--- src/rtl/if_stage_if.sv ---
// Fetch-stage bundle: pipeline control into IF, instruction memory port, and the IF/ID register outputs.
interface if_stage_if;
    logic        stall;
    logic [2:0]  PCSrc;
    logic [25:0] jump_index;
    logic [31:0] jr_target;
    logic        branch_taken;
    logic [31:0] branch_target;
    logic [31:0] imem_addr;
    logic [31:0] imem_data;
    logic [31:0] id_instr;
    logic [31:0] id_pc;
    logic [31:0] id_pc_plus4;
    logic        id_valid;
    logic        Supervised;

    modport master (
        output stall, PCSrc, jump_index, jr_target, branch_taken, branch_target, imem_data,
        input  imem_addr, id_instr, id_pc, id_pc_plus4, id_valid, Supervised
    );

    modport slave (
        input  stall, PCSrc, jump_index, jr_target, branch_taken, branch_target, imem_data,
        output imem_addr, id_instr, id_pc, id_pc_plus4, id_valid, Supervised
    );
endinterface

--- src/rtl/if_stage.sv ---
// Instruction fetch stage: PC register, next-PC selection and the IF/ID pipeline register.
module if_stage #(
    parameter logic [31:0] RESET_PC = 32'h80000000,
    parameter logic [31:0] ILLOP    = 32'h80000004,
    parameter logic [31:0] XADR     = 32'h80000008
) (
    input  logic      clk,
    input  logic      reset,
    if_stage_if.slave bus
);
    localparam logic [31:0] RESET_PC_PLUS4 = {RESET_PC[31], RESET_PC[30:0] + 31'd4};

    logic [31:0] pc;
    logic [31:0] pc_plus4;
    logic [31:0] pc_next;
    logic [31:0] jump_target;
    logic [2:0]  src;
    logic        redirect;

    logic [31:0] id_instr_q;
    logic [31:0] id_pc_q;
    logic [31:0] id_pc_plus4_q;
    logic        id_valid_q;

    // The supervisor bit is sticky across sequential fetch; only redirects can change it.
    assign pc_plus4    = {pc[31], pc[30:0] + 31'd4};
    assign jump_target = {id_pc_plus4_q[31:28], bus.jump_index, 2'b00};

    // A bubble in ID carries no decoded redirect, except an IRQ which must not be lost.
    always_comb begin
        src = bus.PCSrc;
        if (src > 3'd4) begin
            src = 3'd0;
        end
        if (!id_valid_q && (src != 3'd3)) begin
            src = 3'd0;
        end
    end

    assign redirect = bus.branch_taken || (!bus.stall && (src != 3'd0));

    always_comb begin
        pc_next = pc_plus4;
        if (bus.branch_taken) begin
            pc_next = bus.branch_target;
        end else if (bus.stall) begin
            pc_next = pc;
        end else begin
            case (src)
                3'd1:    pc_next = jump_target;
                3'd2:    pc_next = bus.jr_target;
                3'd3:    pc_next = ILLOP;
                3'd4:    pc_next = XADR;
                default: pc_next = pc_plus4;
            endcase
        end
    end

    always_ff @(posedge clk or posedge reset) begin
        if (reset) begin
            pc <= RESET_PC;
        end else begin
            pc <= pc_next;
        end
    end

    // On a redirect the in-flight fetch is squashed; id_pc keeps the last real instruction's PC.
    always_ff @(posedge clk or posedge reset) begin
        if (reset) begin
            id_instr_q    <= 32'd0;
            id_pc_q       <= RESET_PC;
            id_pc_plus4_q <= RESET_PC_PLUS4;
            id_valid_q    <= 1'b0;
        end else if (redirect) begin
            id_instr_q <= 32'd0;
            id_valid_q <= 1'b0;
        end else if (!bus.stall) begin
            id_instr_q    <= bus.imem_data;
            id_pc_q       <= pc;
            id_pc_plus4_q <= pc_plus4;
            id_valid_q    <= 1'b1;
        end
    end

    assign bus.imem_addr   = pc;
    assign bus.id_instr    = id_instr_q;
    assign bus.id_pc       = id_pc_q;
    assign bus.id_pc_plus4 = id_pc_plus4_q;
    assign bus.id_valid    = id_valid_q;
    assign bus.Supervised  = id_pc_q[31];
endmodule

--- src/flat_wrapper.sv ---
// flat-port wrapper written by rule: the top's interface ports become plain ports
module if_stage_flat 
#(
    parameter logic [31:0] RESET_PC = 32'h80000000,
    parameter logic [31:0] ILLOP    = 32'h80000004,
    parameter logic [31:0] XADR     = 32'h80000008
)
  (clk, reset, bus_stall, bus_PCSrc, bus_jump_index, bus_jr_target, bus_branch_taken, bus_branch_target, bus_imem_data, bus_imem_addr, bus_id_instr, bus_id_pc, bus_id_pc_plus4, bus_id_valid, bus_Supervised);
  if_stage_if bus_i ();
  input  logic clk;
  input  logic reset;
  input wire logic [$bits(bus_i.stall)-1:0] bus_stall;
  input wire logic [$bits(bus_i.PCSrc)-1:0] bus_PCSrc;
  input wire logic [$bits(bus_i.jump_index)-1:0] bus_jump_index;
  input wire logic [$bits(bus_i.jr_target)-1:0] bus_jr_target;
  input wire logic [$bits(bus_i.branch_taken)-1:0] bus_branch_taken;
  input wire logic [$bits(bus_i.branch_target)-1:0] bus_branch_target;
  input wire logic [$bits(bus_i.imem_data)-1:0] bus_imem_data;
  output wire logic [$bits(bus_i.imem_addr)-1:0] bus_imem_addr;
  output wire logic [$bits(bus_i.id_instr)-1:0] bus_id_instr;
  output wire logic [$bits(bus_i.id_pc)-1:0] bus_id_pc;
  output wire logic [$bits(bus_i.id_pc_plus4)-1:0] bus_id_pc_plus4;
  output wire logic [$bits(bus_i.id_valid)-1:0] bus_id_valid;
  output wire logic [$bits(bus_i.Supervised)-1:0] bus_Supervised;
  assign bus_i.stall = bus_stall;
  assign bus_i.PCSrc = bus_PCSrc;
  assign bus_i.jump_index = bus_jump_index;
  assign bus_i.jr_target = bus_jr_target;
  assign bus_i.branch_taken = bus_branch_taken;
  assign bus_i.branch_target = bus_branch_target;
  assign bus_i.imem_data = bus_imem_data;
  assign bus_imem_addr = bus_i.imem_addr;
  assign bus_id_instr = bus_i.id_instr;
  assign bus_id_pc = bus_i.id_pc;
  assign bus_id_pc_plus4 = bus_i.id_pc_plus4;
  assign bus_id_valid = bus_i.id_valid;
  assign bus_Supervised = bus_i.Supervised;
  if_stage #(.RESET_PC(RESET_PC), .ILLOP(ILLOP), .XADR(XADR)) u_core (.clk(clk), .reset(reset), .bus(bus_i));
endmodule
--- config.mk ---
export PLATFORM = asap7
export DESIGN_NAME = if_stage_flat
export DESIGN_NICKNAME = d
export VERILOG_FILES = /design/src/rtl/if_stage_if.sv /design/src/rtl/if_stage.sv /design/src/flat_wrapper.sv
export SDC_FILE = /design/constraint.sdc
export NUM_CORES = 1
export LEC_CHECK = 0
export BUFFER_PORTS_ARGS = -buffer_cell BUFx2_ASAP7_75t_R
export CAP_MARGIN = 10
export CORE_UTILIZATION = 50
export CORNER = TC
export CTS_BUF_LIST = BUFx2_ASAP7_75t_R
export CTS_CLUSTER_SIZE = 24
export DETAILED_ROUTE_END_ITERATION = 12
export PLACE_DENSITY = 0.84
export SLEW_MARGIN = 20
export SYNTH_ARGS = -nofsm -noshare
export SYNTH_HDL_FRONTEND = slang
export SYNTH_SLANG_ARGS = --single-unit
--- constraint.sdc ---
# times in ps, capacitances in fF
create_clock -name clk -period 1258 [get_ports clk]
set_input_delay 125.8 -clock clk [delete_from_list [all_inputs] [get_ports clk]]
set_output_delay 125.8 -clock clk [all_outputs]
set_load 2 [all_outputs]
==> qor.csv, run 1 <==
stage,metric,value,unit
yosys,synthesis-stage register bit count,126,
timing,crit path time final,519,ps
timing,Worst-Margin Slew,236,ps
placement,DP HPWL,1980,um
global_route,number of global-route vias before repair,8272,
yosys,sequential area share after synthesis,45.7,%
timing,Max-Slew Margin vs Limit,26.4,%
yosys,cell area after synthesis,105,um^2
yosys,Synth cell types,36,
final_layout,Final nets,1227,
pwr,overall power,0.000321,W
clock_network,hold buffer count at cts,0,
routing,M2 WL,887,um
timing,final hold vios,0,
final_layout,"commonest non-fill, non-tap cell in the layout",BUFx2,
routing,M4 Wirelength,419,um
yosys,Post-Synthesis Cells,755,
global_route,GRT overflow,0,
job,number of max-cap violations,0,
pwr,worst vdd ir,0.000859,V
routing,mean routed wirelength per cell,2.24,um
timing,Final setup viols,0,
timing,setup TNS,0,ps
final_layout,Multi-input gate area,45.8,um^2
pwr,combinational power share,35.2,%
floorplan,initial cell density of the core,50.7,%
yosys,Synthesis Warnings,1,
final_layout,share of layout cells above drive strength 1,37.7,%
worst_setup_path,Required @ worst endpoint,1321,ps
routing,Final Routed Wirelength,2730,um
routing,1st-pass router iterations,4,
clock_network,# Post-CTS Setup Buffers,0,
floorplan,die width,16.5,um
final_layout,area delta synth->final,26.0,%
timing,Slew Limit Fails,0,
timing,RSZ-0062 raised after global routing,no,
clock_network,later-pin clock latency in the skew report,85,ps
floorplan,die area,271,um^2
worst_setup_path,CP Class,in -> reg,
pwr,Reg power frac,41.1,%
routing,Vias/cell,7.24,
pwr,Pint,0.000194,W
clock_network,# clock sinks,126,
worst_setup_path,crit start category,input port,
global_route,GRT Util Overall,12.1,%
clock_network,post-cts resize count,0,
placement,gpl congestion,0.609,
global_route,first-pass GRT wire length,4140,um
outcome,status,finished clean,
worst_setup_path,critical-path maximum fanout,61,
clock_network,TritonCTS Buffers,17,
final_layout,area occupied by registers,47.8,um^2
final_layout,Fill cells,1115,
routing,drt drc,0,
pwr,Power Density,2430,nW/um^2
yosys,Area contributors post-synth,"DFFASRHQNx1, INVx1, NAND2x1, AO32x1, OA21x2",
routing,remaining antenna violation count,0,
clock_network,CTS root buf,BUFx2,
timing,Worst Clk Skew,7.38,ps
worst_setup_path,"Arr. time, crit path",582,ps
pwr,Psw,0.000127,W
routing,Iter 0 DRT Violations,303,
routing,M3 routed wirelength,1280,um
routing,Via Count,8806,
clock_network,CTS tree,built,
global_route,largest net degree at the start of global routing,81,
yosys,Post-synth ARST share,100,%
timing,period utilisation layout,41.3,%
clock_network,CTS Buffer Depth,2,
clock_network,Worst-path clk slew,44,ps
clock_network,H-tree Lvls,4,
min_path,worst min-delay path class,in -> reg,
yosys,Synth Area per Inst,0.139,um^2
timing,f_max,1930,MHz
pwr,Leakage,84.6,nW
routing,top sig layer,M6,
floorplan,Row Count,53,
floorplan,Die H,16.5,um
final_layout,Antenna Cells,0,
yosys,ys flop type,DFFASRHQNx1,
placement,PortBufs,258,
yosys,cell taking the most area after synthesis,DFFASRHQNx1,
final_layout,most frequent cells in the layout,"BUFx2, INVx1, DFFASRHQNx1, TIEHIx1, NAND2x1",
yosys,Synth top area share,45.7,%
floorplan,Core Area,206,um^2
pwr,Sw Share,39.5,%
pwr,Clock power frac,23.7,%
floorplan,I/O pins,259,
worst_setup_path,CP endpoint kind,register,
## through the flow
stage	hold WS, ps	cell area, um^2	utilization, %	setup slack [ps]	std cells
after floorplan	54.8	110	-	649	880
after global placement	57.7	127	61.7	657	1183
after detailed placement	57.1	127	61.7	653	1183
after CTS	47.1	131	63.6	740	1215
after global routing	39.6	132	63.9	751	1217
final	49.8	132	63.9	739	1217
## worst max-delay path: stages
cell and delay [ps]:
BUFx2 14, BUFx3 61, OR2x2 54, INVx1 10, OA211x2 95, BUFx3 51, BUFx16f 27, BUFx16f 37
NAND2x1 21, OA21x2 24
## final cells by class
cell class,instances,share of cell area [%]
sequential,126,36.2
clock inverter,15,1.99
tap,106,2.34
inverter,136,4.56
tie,126,4.18
timing repair buffer,264,15.0
multi-input combinational,427,34.7
clock buffer,17,0.940
## cell usage after synthesis, drive strengths merged, types with 16 or more instances
master     number
OA21           45
OR3            31
AND3           19
DFFASRHQN     126
AO221          18
INV           136
NAND2          63
AND2           34
BUF            65
AO21           48
AND5           16
AO32           42
## power groups by stage
stage | registers, W | clock network [W] | logic (W)
finish | 0.000132 | 0.0000760 | 0.000113
global route | 0.000133 | 0.0000801 | 0.000118
CTS | 0.000132 | 0.0000767 | 0.000113
detailed placement | 0.000135 | 0 | 0.000112
global placement | 0.000135 | 0 | 0.000111
floorplan | 0.000132 | 0 | 0.0000795
## state kept, by name, summed over array words and instances (netlist names)
signal and flops:
u_core.bus.id_pc_plus4 32, u_core.bus.id_instr 32, u_core.bus.id_valid 1, u_core.bus.id_pc 29, u_core.bus.imem_addr 32
## kinds of logic after synthesis
group | Yosys count | synth area share (%)
buffers and inverters | 201 | 10.5
other | 1 | 0.0418
and+or+nand+nor | 198 | 17.4
DFF | 126 | 45.7
adders and majority gates | 2 | 0.251
AOI/OAI and AO/OA | 211 | 23.6
xor gates and xnor gates | 16 | 2.51
## layer usage
layer / up-vias / GRT usage, %
M1: 3147 / -
M2: 4674 / 26.9
M3: 808 / 23.7
M4: 171 / 5.52
M5: 6 / 3.78
M6: 0 / 0
M7: - / 0
## worst paths after layout
| check | slack, ps | startpoint | depth (start not counted) | to |
|---|---|---|---|---|
| min in group asynchronous | 61 | reset | 2 | u_core.bus.id_pc_plus4[9] |
| worst min-delay path | 50 | bus_imem_data[8] | 2 | u_core.bus.id_instr[8] |
| worst min register to register | 55 | u_core.bus.id_pc_plus4[29] | 1 | u_core.bus.id_pc_plus4[29] |
| worst max register to register | 790 | u_core.bus.id_valid | 8 | u_core.bus.id_pc_plus4[2] |
| max in group asynchronous | 962 | reset | 3 | u_core.bus.id_pc_plus4[2] |
| worst max-delay path | 739 | bus_stall | 10 | u_core.bus.id_pc_plus4[2] |
Note: power is estimated with default switching activity, not from simulation.
==> run 2, diff against run 1 <==
- CORE_UTILIZATION: 50 -> 49
- PLACE_DENSITY: 0.84 -> 0.85
- clock period: 1258 -> 435 ps (I/O delays scaled with it)
==> run 2 against run 1 <==
Net effect:
- sequential power rose to 2.9 times the previous value
- hold slack worse by 45 ps
- final cell count up 13%
- clock power rose to 2.9 times the previous value
- first-iteration DRC count down 17%
- via count up 9.8%
- core utilization up 4.7 points
- sequential share of layout area down 2.9 points
- largest cell class unchanged
- largest power group unchanged
- highest routed layer is now M5
==> qor.csv, run 2 (synthesis gave the netlist of run 1 again) <==
stage,metric,value,unit
outcome,status,finished clean,
worst_setup_path,Required @ worst endpoint,516,ps
routing,top sig layer,M5,
floorplan,Core Area,209,um^2
final_layout,area delta synth->final,36.8,%
worst_setup_path,reg-to-reg critical path startpoint,u_core.bus.imem_addr[3],
final_layout,area occupied by registers,47.8,um^2
timing,period utilisation layout,85.6,%
placement,PortBufs,258,
timing,Slew Limit Fails,0,
clock_network,# clock sinks,126,
final_layout,"commonest non-fill, non-tap cell in the layout",BUFx2,
global_route,largest net degree at the start of global routing,64,
global_route,GRT Util Overall,12.9,%
placement,DP HPWL,2100,um
final_layout,share of layout cells above drive strength 1,45.3,%
final_layout,most frequent cells in the layout,"BUFx2, INVx1, DFFASRHQNx1, TIEHIx1, NAND2x1",
global_route,GRT overflow,0,
clock_network,CTS Buffer Depth,2,
routing,1st-pass router iterations,4,
clock_network,CTS root buf,BUFx2,
worst_setup_path,CP Launch Point,u_core.bus.imem_addr[3],
timing,Final setup viols,0,
job,number of max-cap violations,0,
timing,Max-Slew Margin vs Limit,33.7,%
worst_setup_path,Critical Path Sink,u_core.bus.imem_addr[21],
routing,M4 Wirelength,446,um
worst_setup_path,r2r endpoint,u_core.bus.imem_addr[21],
timing,crit path time final,372,ps
routing,Iter 0 DRT Violations,252,
timing,Worst Clk Skew,7.85,ps
worst_setup_path,CP Class,reg -> reg,
routing,Vias/cell,7.05,
floorplan,Row Count,53,
worst_setup_path,reg2reg setup slack,63,ps
timing,Worst-Margin Slew,212,ps
timing,f_max,2690,MHz
routing,Final Routed Wirelength,3040,um
worst_setup_path,FF-to-FF path depth,5,
final_layout,Final nets,1382,
timing,setup TNS,0,ps
timing,RSZ-0062 raised after global routing,no,
final_layout,Fill cells,1041,
final_layout,Antenna Cells,0,
pwr,Leakage,96.1,nW
global_route,first-pass GRT wire length,4580,um
global_route,number of global-route vias before repair,8904,
placement,gpl congestion,0.593,
routing,drt drc,0,
worst_setup_path,critical-path maximum fanout,12,
pwr,worst vdd ir,0.00240,V
min_path,worst min-delay path class,in -> async,
timing,final hold vios,0,
pwr,Power Density,6710,nW/um^2
worst_setup_path,"Arr. time, crit path",454,ps
floorplan,initial cell density of the core,50.1,%
clock_network,post-cts resize count,0,
floorplan,I/O pins,259,
floorplan,die area,276,um^2
clock_network,H-tree Lvls,4,
clock_network,CTS tree,built,
clock_network,later-pin clock latency in the skew report,87,ps
floorplan,die width,16.6,um
routing,mean routed wirelength per cell,2.22,um
final_layout,Multi-input gate area,45.8,um^2
clock_network,Worst-path clk slew,42,ps
routing,M3 routed wirelength,1490,um
routing,Via Count,9668,
floorplan,Die H,16.6,um
routing,remaining antenna violation count,0,
worst_setup_path,crit start category,register,
clock_network,TritonCTS Buffers,17,
worst_setup_path,CP endpoint kind,register,
pwr,overall power,0.000960,W
routing,M2 WL,929,um
## run 2: metal layers
metal  vias to the layer above  GRT usage (%)
M1                        3460              -
M2                        5061           26.6
M3                         949           26.3
M4                         198           5.85
M5                           0           4.97
M6                           0              0
M7                           -              0
## run 2: how the worst min path moves through the flow
stage | from | to | slack, ps | cells past startpoint
global route | bus_jump_index[21] | u_core.bus.imem_addr[23] | 0.09 | 4
CTS | bus_branch_target[25] | u_core.bus.imem_addr[25] | 0.07 | 4
detailed placement | u_core.bus.id_pc_plus4[29] | u_core.bus.id_pc_plus4[29] | 57 | 1
finish | reset | u_core.bus.id_pc_plus4[8] | 5 | 4
floorplan | bus_imem_data[0] | u_core.bus.id_instr[0] | 50 | 1
global placement | u_core.bus.id_pc_plus4[29] | u_core.bus.id_pc_plus4[29] | 56 | 1
## run 2: final cells by class
| type | instances | share of cell area [%] |
|---|---|---|
| Timing Repair Buffer | 419 | 21.6 |
| Inverter | 136 | 4.20 |
| Tie cell | 126 | 3.85 |
| Tap cell | 106 | 2.16 |
| Clock inverter | 15 | 1.97 |
| Multi-Input combinational cell | 427 | 32.0 |
| Clock buffer | 17 | 0.866 |
| Sequential cell | 126 | 33.4 |
## run 2: stage by stage
stage	setup slack, ps	hold WS, ps	instance area (um^2)	utilization, %	std cells
2_1_floorplan	122	49.8	110	-	880
3_3_place_gp	77.9	56.2	128	61.6	1194
3_5_place_dp	75.5	56.6	128	61.6	1194
4_1_cts	66.1	0.0701	142	67.9	1351
5_1_grt	57.5	0.0935	143	68.6	1372
6_report	62.7	4.85	143	68.6	1372
## run 2: repair_timing
action	in CTS	in global routing
hold endpoints to repair	108	16
setup buffers	0	0
hold buffers	125	21
## run 2: critical path, stage by stage (launching register included)
cell and delay, ps:
DFFASRHQNx1 85, OR5x1 78, OR3x1 71, OR4x1 58
AO221x1 34, OA211x2 37
## run 2: power by group
| group | leakage [nW] | switching (W) | internal [W] | total (W) |
|---|---|---|---|---|
| Combinational | 71.5 | 0.000182 | 0.000173 | 0.000354 |
| Sequential | 21.5 | 0.0000371 | 0.000344 | 0.000381 |
| Clock | 3.08 | 0.000163 | 0.0000617 | 0.000224 |
| Total | 96.1 | 0.000381 | 0.000578 | 0.000960 |
==> run 3, diff against run 2 <==
- ABC_AREA: unset -> 1
- CORE_UTILIZATION: 49 -> 50
- PLACE_DENSITY: 0.85 -> 0.81
==> run 3 against run 2 <==
Net effect:
- the run now ends with negative hold slack unresolved
- final cell count grew 12%
- core utilization is 1.1 points higher
- die area is 6.9% higher
- non-clock buffer count is 32 higher
- via count grew 2.9%
- register-to-register slack lost 15 ps
- critical path depth rose by 5
- fmax shrank 3.8%
- final area grew 9.3%
- worst setup slack got worse by 15 ps
- sequential share of layout area fell by 2.8 points
- hold slack worse by 5.7 ps
- largest cell class is now multi-input gates
- largest power group is now combinational cells
==> qor.csv, run 3 <==
stage,metric,value,unit
outcome,status,"complete, but fails checks",
outcome,failing checks,negative hold slack,
clock_network,hold buffer count at cts,155,
yosys,cell taking the most area after synthesis,DFFASRHQNx1,
yosys,synthesis-stage register bit count,126,
global_route,largest net degree at the start of global routing,82,
global_route,first-pass GRT wire length,4740,um
final_layout,Antenna Cells,0,
clock_network,CTS root buf,BUFx2,
timing,period utilisation layout,89.0,%
worst_setup_path,"Arr. time, crit path",457,ps
final_layout,most frequent cells in the layout,"BUFx2, INVx1, NAND2x1, DFFASRHQNx1, TIEHIx1",
clock_network,CTS tree,built,
clock_network,later-pin clock latency in the skew report,86,ps
floorplan,Die H,17.2,um
clock_network,# Post-CTS Setup Buffers,0,
yosys,Synth top area share,41.5,%
floorplan,initial cell density of the core,51.3,%
yosys,top-count cell post-synth,INVx1,
placement,Inst Count DP,1329,
timing,Worst Clk Skew,8.63,ps
yosys,ys flop type,DFFASRHQNx1,
final_layout,Non-Filler Instances,1535,
yosys,Simple-Gate Fraction of Synth Area,25.9,%
global_route,GRT Util Overall,12.5,%
timing,Max-Slew Margin vs Limit,46.3,%
floorplan,Row Count,55,
routing,M3 routed wirelength,1450,um
yosys,largest family of logic cells by synthesized area,simple AND/OR/NAND/NOR gates,
final_layout,share of layout cells above drive strength 1,36.8,%
routing,Vias/cell,6.48,
yosys,cell area after synthesis,115,um^2
floorplan,die width,17.2,um
timing,Final setup viols,0,
routing,Iter 0 DRT Violations,191,
timing,RSZ-0062 raised after global routing,no,
worst_setup_path,Crit-path slowest cell,DFFASRHQNx1,
worst_setup_path,critical-path maximum fanout,19,
routing,Final Routed Wirelength,3070,um
routing,mean routed wirelength per cell,2.00,um
final_layout,area delta synth->final,35.9,%
yosys,xor/xnor cell area share of the yosys netlist,2.09,%
global_route,number of global-route vias before repair,9184,
worst_setup_path,Required @ worst endpoint,505,ps
timing,Slew Limit Fails,0,
job,number of max-cap violations,0,
yosys,sequential area share after synthesis,41.5,%
placement,gpl congestion,0.566,
pwr,worst vdd ir,0.00209,V
worst_setup_path,CP Class,reg -> reg,
routing,remaining antenna violation count,0,
routing,1st-pass router iterations,4,
timing,Worst-Margin Slew,172,ps
pwr,overall power,0.000987,W
yosys,Area contributors post-synth,"DFFASRHQNx1, NAND2x1, OAI21x1, NOR2x1, INVx1",
final_layout,fin util,69.7,%
yosys,Post-Synthesis Cells,872,
placement,PortBufs,258,
final_layout,Final nets,1541,
final_layout,"commonest non-fill, non-tap cell in the layout",BUFx2,
worst_setup_path,CP Cell Sequence,"NOR2x1, BUFx3, NAND2x1, NAND2x2, NOR2x1, NAND2x1, NOR2x2, BUFx3, AO21x1, BUFx2",
yosys,Synthesis Warnings,1,
clock_network,post-cts resize count,0,
pwr,Power Density,6310,nW/um^2
yosys,Post-synth ARST share,100,%
worst_setup_path,crit start category,register,
yosys,Compound-Gate Fraction of Synth Area,21.1,%
timing,crit path time final,387,ps
timing,setup TNS,0,ps
pwr,Leakage,103,nW
min_path,worst min-delay path class,in -> async,
clock_network,TritonCTS Buffers,17,
routing,drt drc,0,
routing,Via Count,9952,
clock_network,H-tree Lvls,4,
yosys,top cell types by occurrence after synthesis,"INVx1, NAND2x1, DFFASRHQNx1, NOR2x1, OAI21x1",
yosys,Synth cell types,26,
yosys,Synth Area per Inst,0.132,um^2
worst_setup_path,CP endpoint kind,register,
floorplan,I/O pins,259,
clock_network,# clock sinks,126,
timing,final hold vios,2,
clock_network,CTS Buffer Depth,2,
timing,Min Hold Slack,-0.876,ps
worst_setup_path,max incr delay on CP,76,ps
final_layout,Fill cells,1117,
clock_network,Worst-path clk slew,38,ps
routing,M4 Wirelength,412,um
global_route,GRT overflow,0,
timing,f_max,2580,MHz
placement,DP HPWL,2260,um
routing,M2 WL,1040,um
floorplan,Core Area,225,um^2
yosys,adder-cell area share of the yosys netlist,0,%
floorplan,die area,295,um^2
[run 3: cell types whose count changed after synthesis, sizes merged, moves of 15 or more]
cell / before / now
AOI211: 0 / 17
AO32: 42 / 0
XNOR2: 15 / 0
AND2: 34 / 7
NOR2: 5 / 106
NAND2: 63 / 142
OR3: 31 / 8
OA21: 45 / 4
AND5: 16 / 0
AND4: 2 / 19
AOI21: 3 / 30
AO221: 18 / 0
OAI21: 14 / 97
[run 3: worst paths after layout]
path	start	endpoint	slack, ps	cells after the start
max	u_core.bus.id_valid	u_core.bus.id_instr[19]	48	10
min	reset	u_core.bus.id_pc[13]	-0.9	4
max reg2reg	u_core.bus.id_valid	u_core.bus.id_instr[19]	48	10
min reg2reg	u_core.bus.id_pc_plus4[6]	u_core.bus.id_pc_plus4[6]	54	1
max in group asynchronous	reset	u_core.bus.id_pc_plus4[31]	297	5
min in group clk	bus_jr_target[0]	u_core.bus.imem_addr[0]	4	5
[run 3: cells by family after synthesis]
kind of cell,Yosys count
buffers and inverters,204
AOI/OAI and AO/OA,209
and+or+nand+nor,317
DFF,126
xor gates and xnor gates,15
other,1
[run 3: layout make-up]
type,instances,area [um^2],area share (%)
inverters,149,6.58,4.20
repair buffers,451,33.8,21.6
clock buffers,17,1.24,0.792
flip-flops and latches,126,47.8,30.5
tie cells,126,5.51,3.52
clock inverters,15,1.81,1.16
multi-input cells,541,56.6,36.2
well taps,110,3.21,2.05
[run 3: critical path: cells and delay by family (launching register included)]
kind	cells	cell delay, ps
AOI/OAI and AO/OA	1	22
buffers and inverters	3	99
DFF	1	76
and+or+nand+nor	6	164
[run 3: power by group]
part           internal, W  switching [W]
clock            0.0000581       0.000151
combinational     0.000167       0.000228
sequential        0.000336      0.0000464
[run 3: per-stage QoR]
step                      hold WS (ps)  area (um^2)  worst slack [ps]
after floorplan                   50.6          121               123
after global placement            55.7          140              72.0
after detailed placement          56.5          140              64.1
after CTS                       0.0703          155              54.3
after global routing             0.266          156              32.7
final                           -0.876          156              48.0
[run 3: per-layer routing]
metal | up-vias | global-route usage, % | share of wire, %
M7 | - | 0 | 0
M6 | 0 | 0 | 0
M5 | 0 | 4.22 | 5.4
M4 | 178 | 4.77 | 13
M3 | 805 | 24.2 | 47
M2 | 5282 | 28.1 | 34
M1 | 3687 | - | -
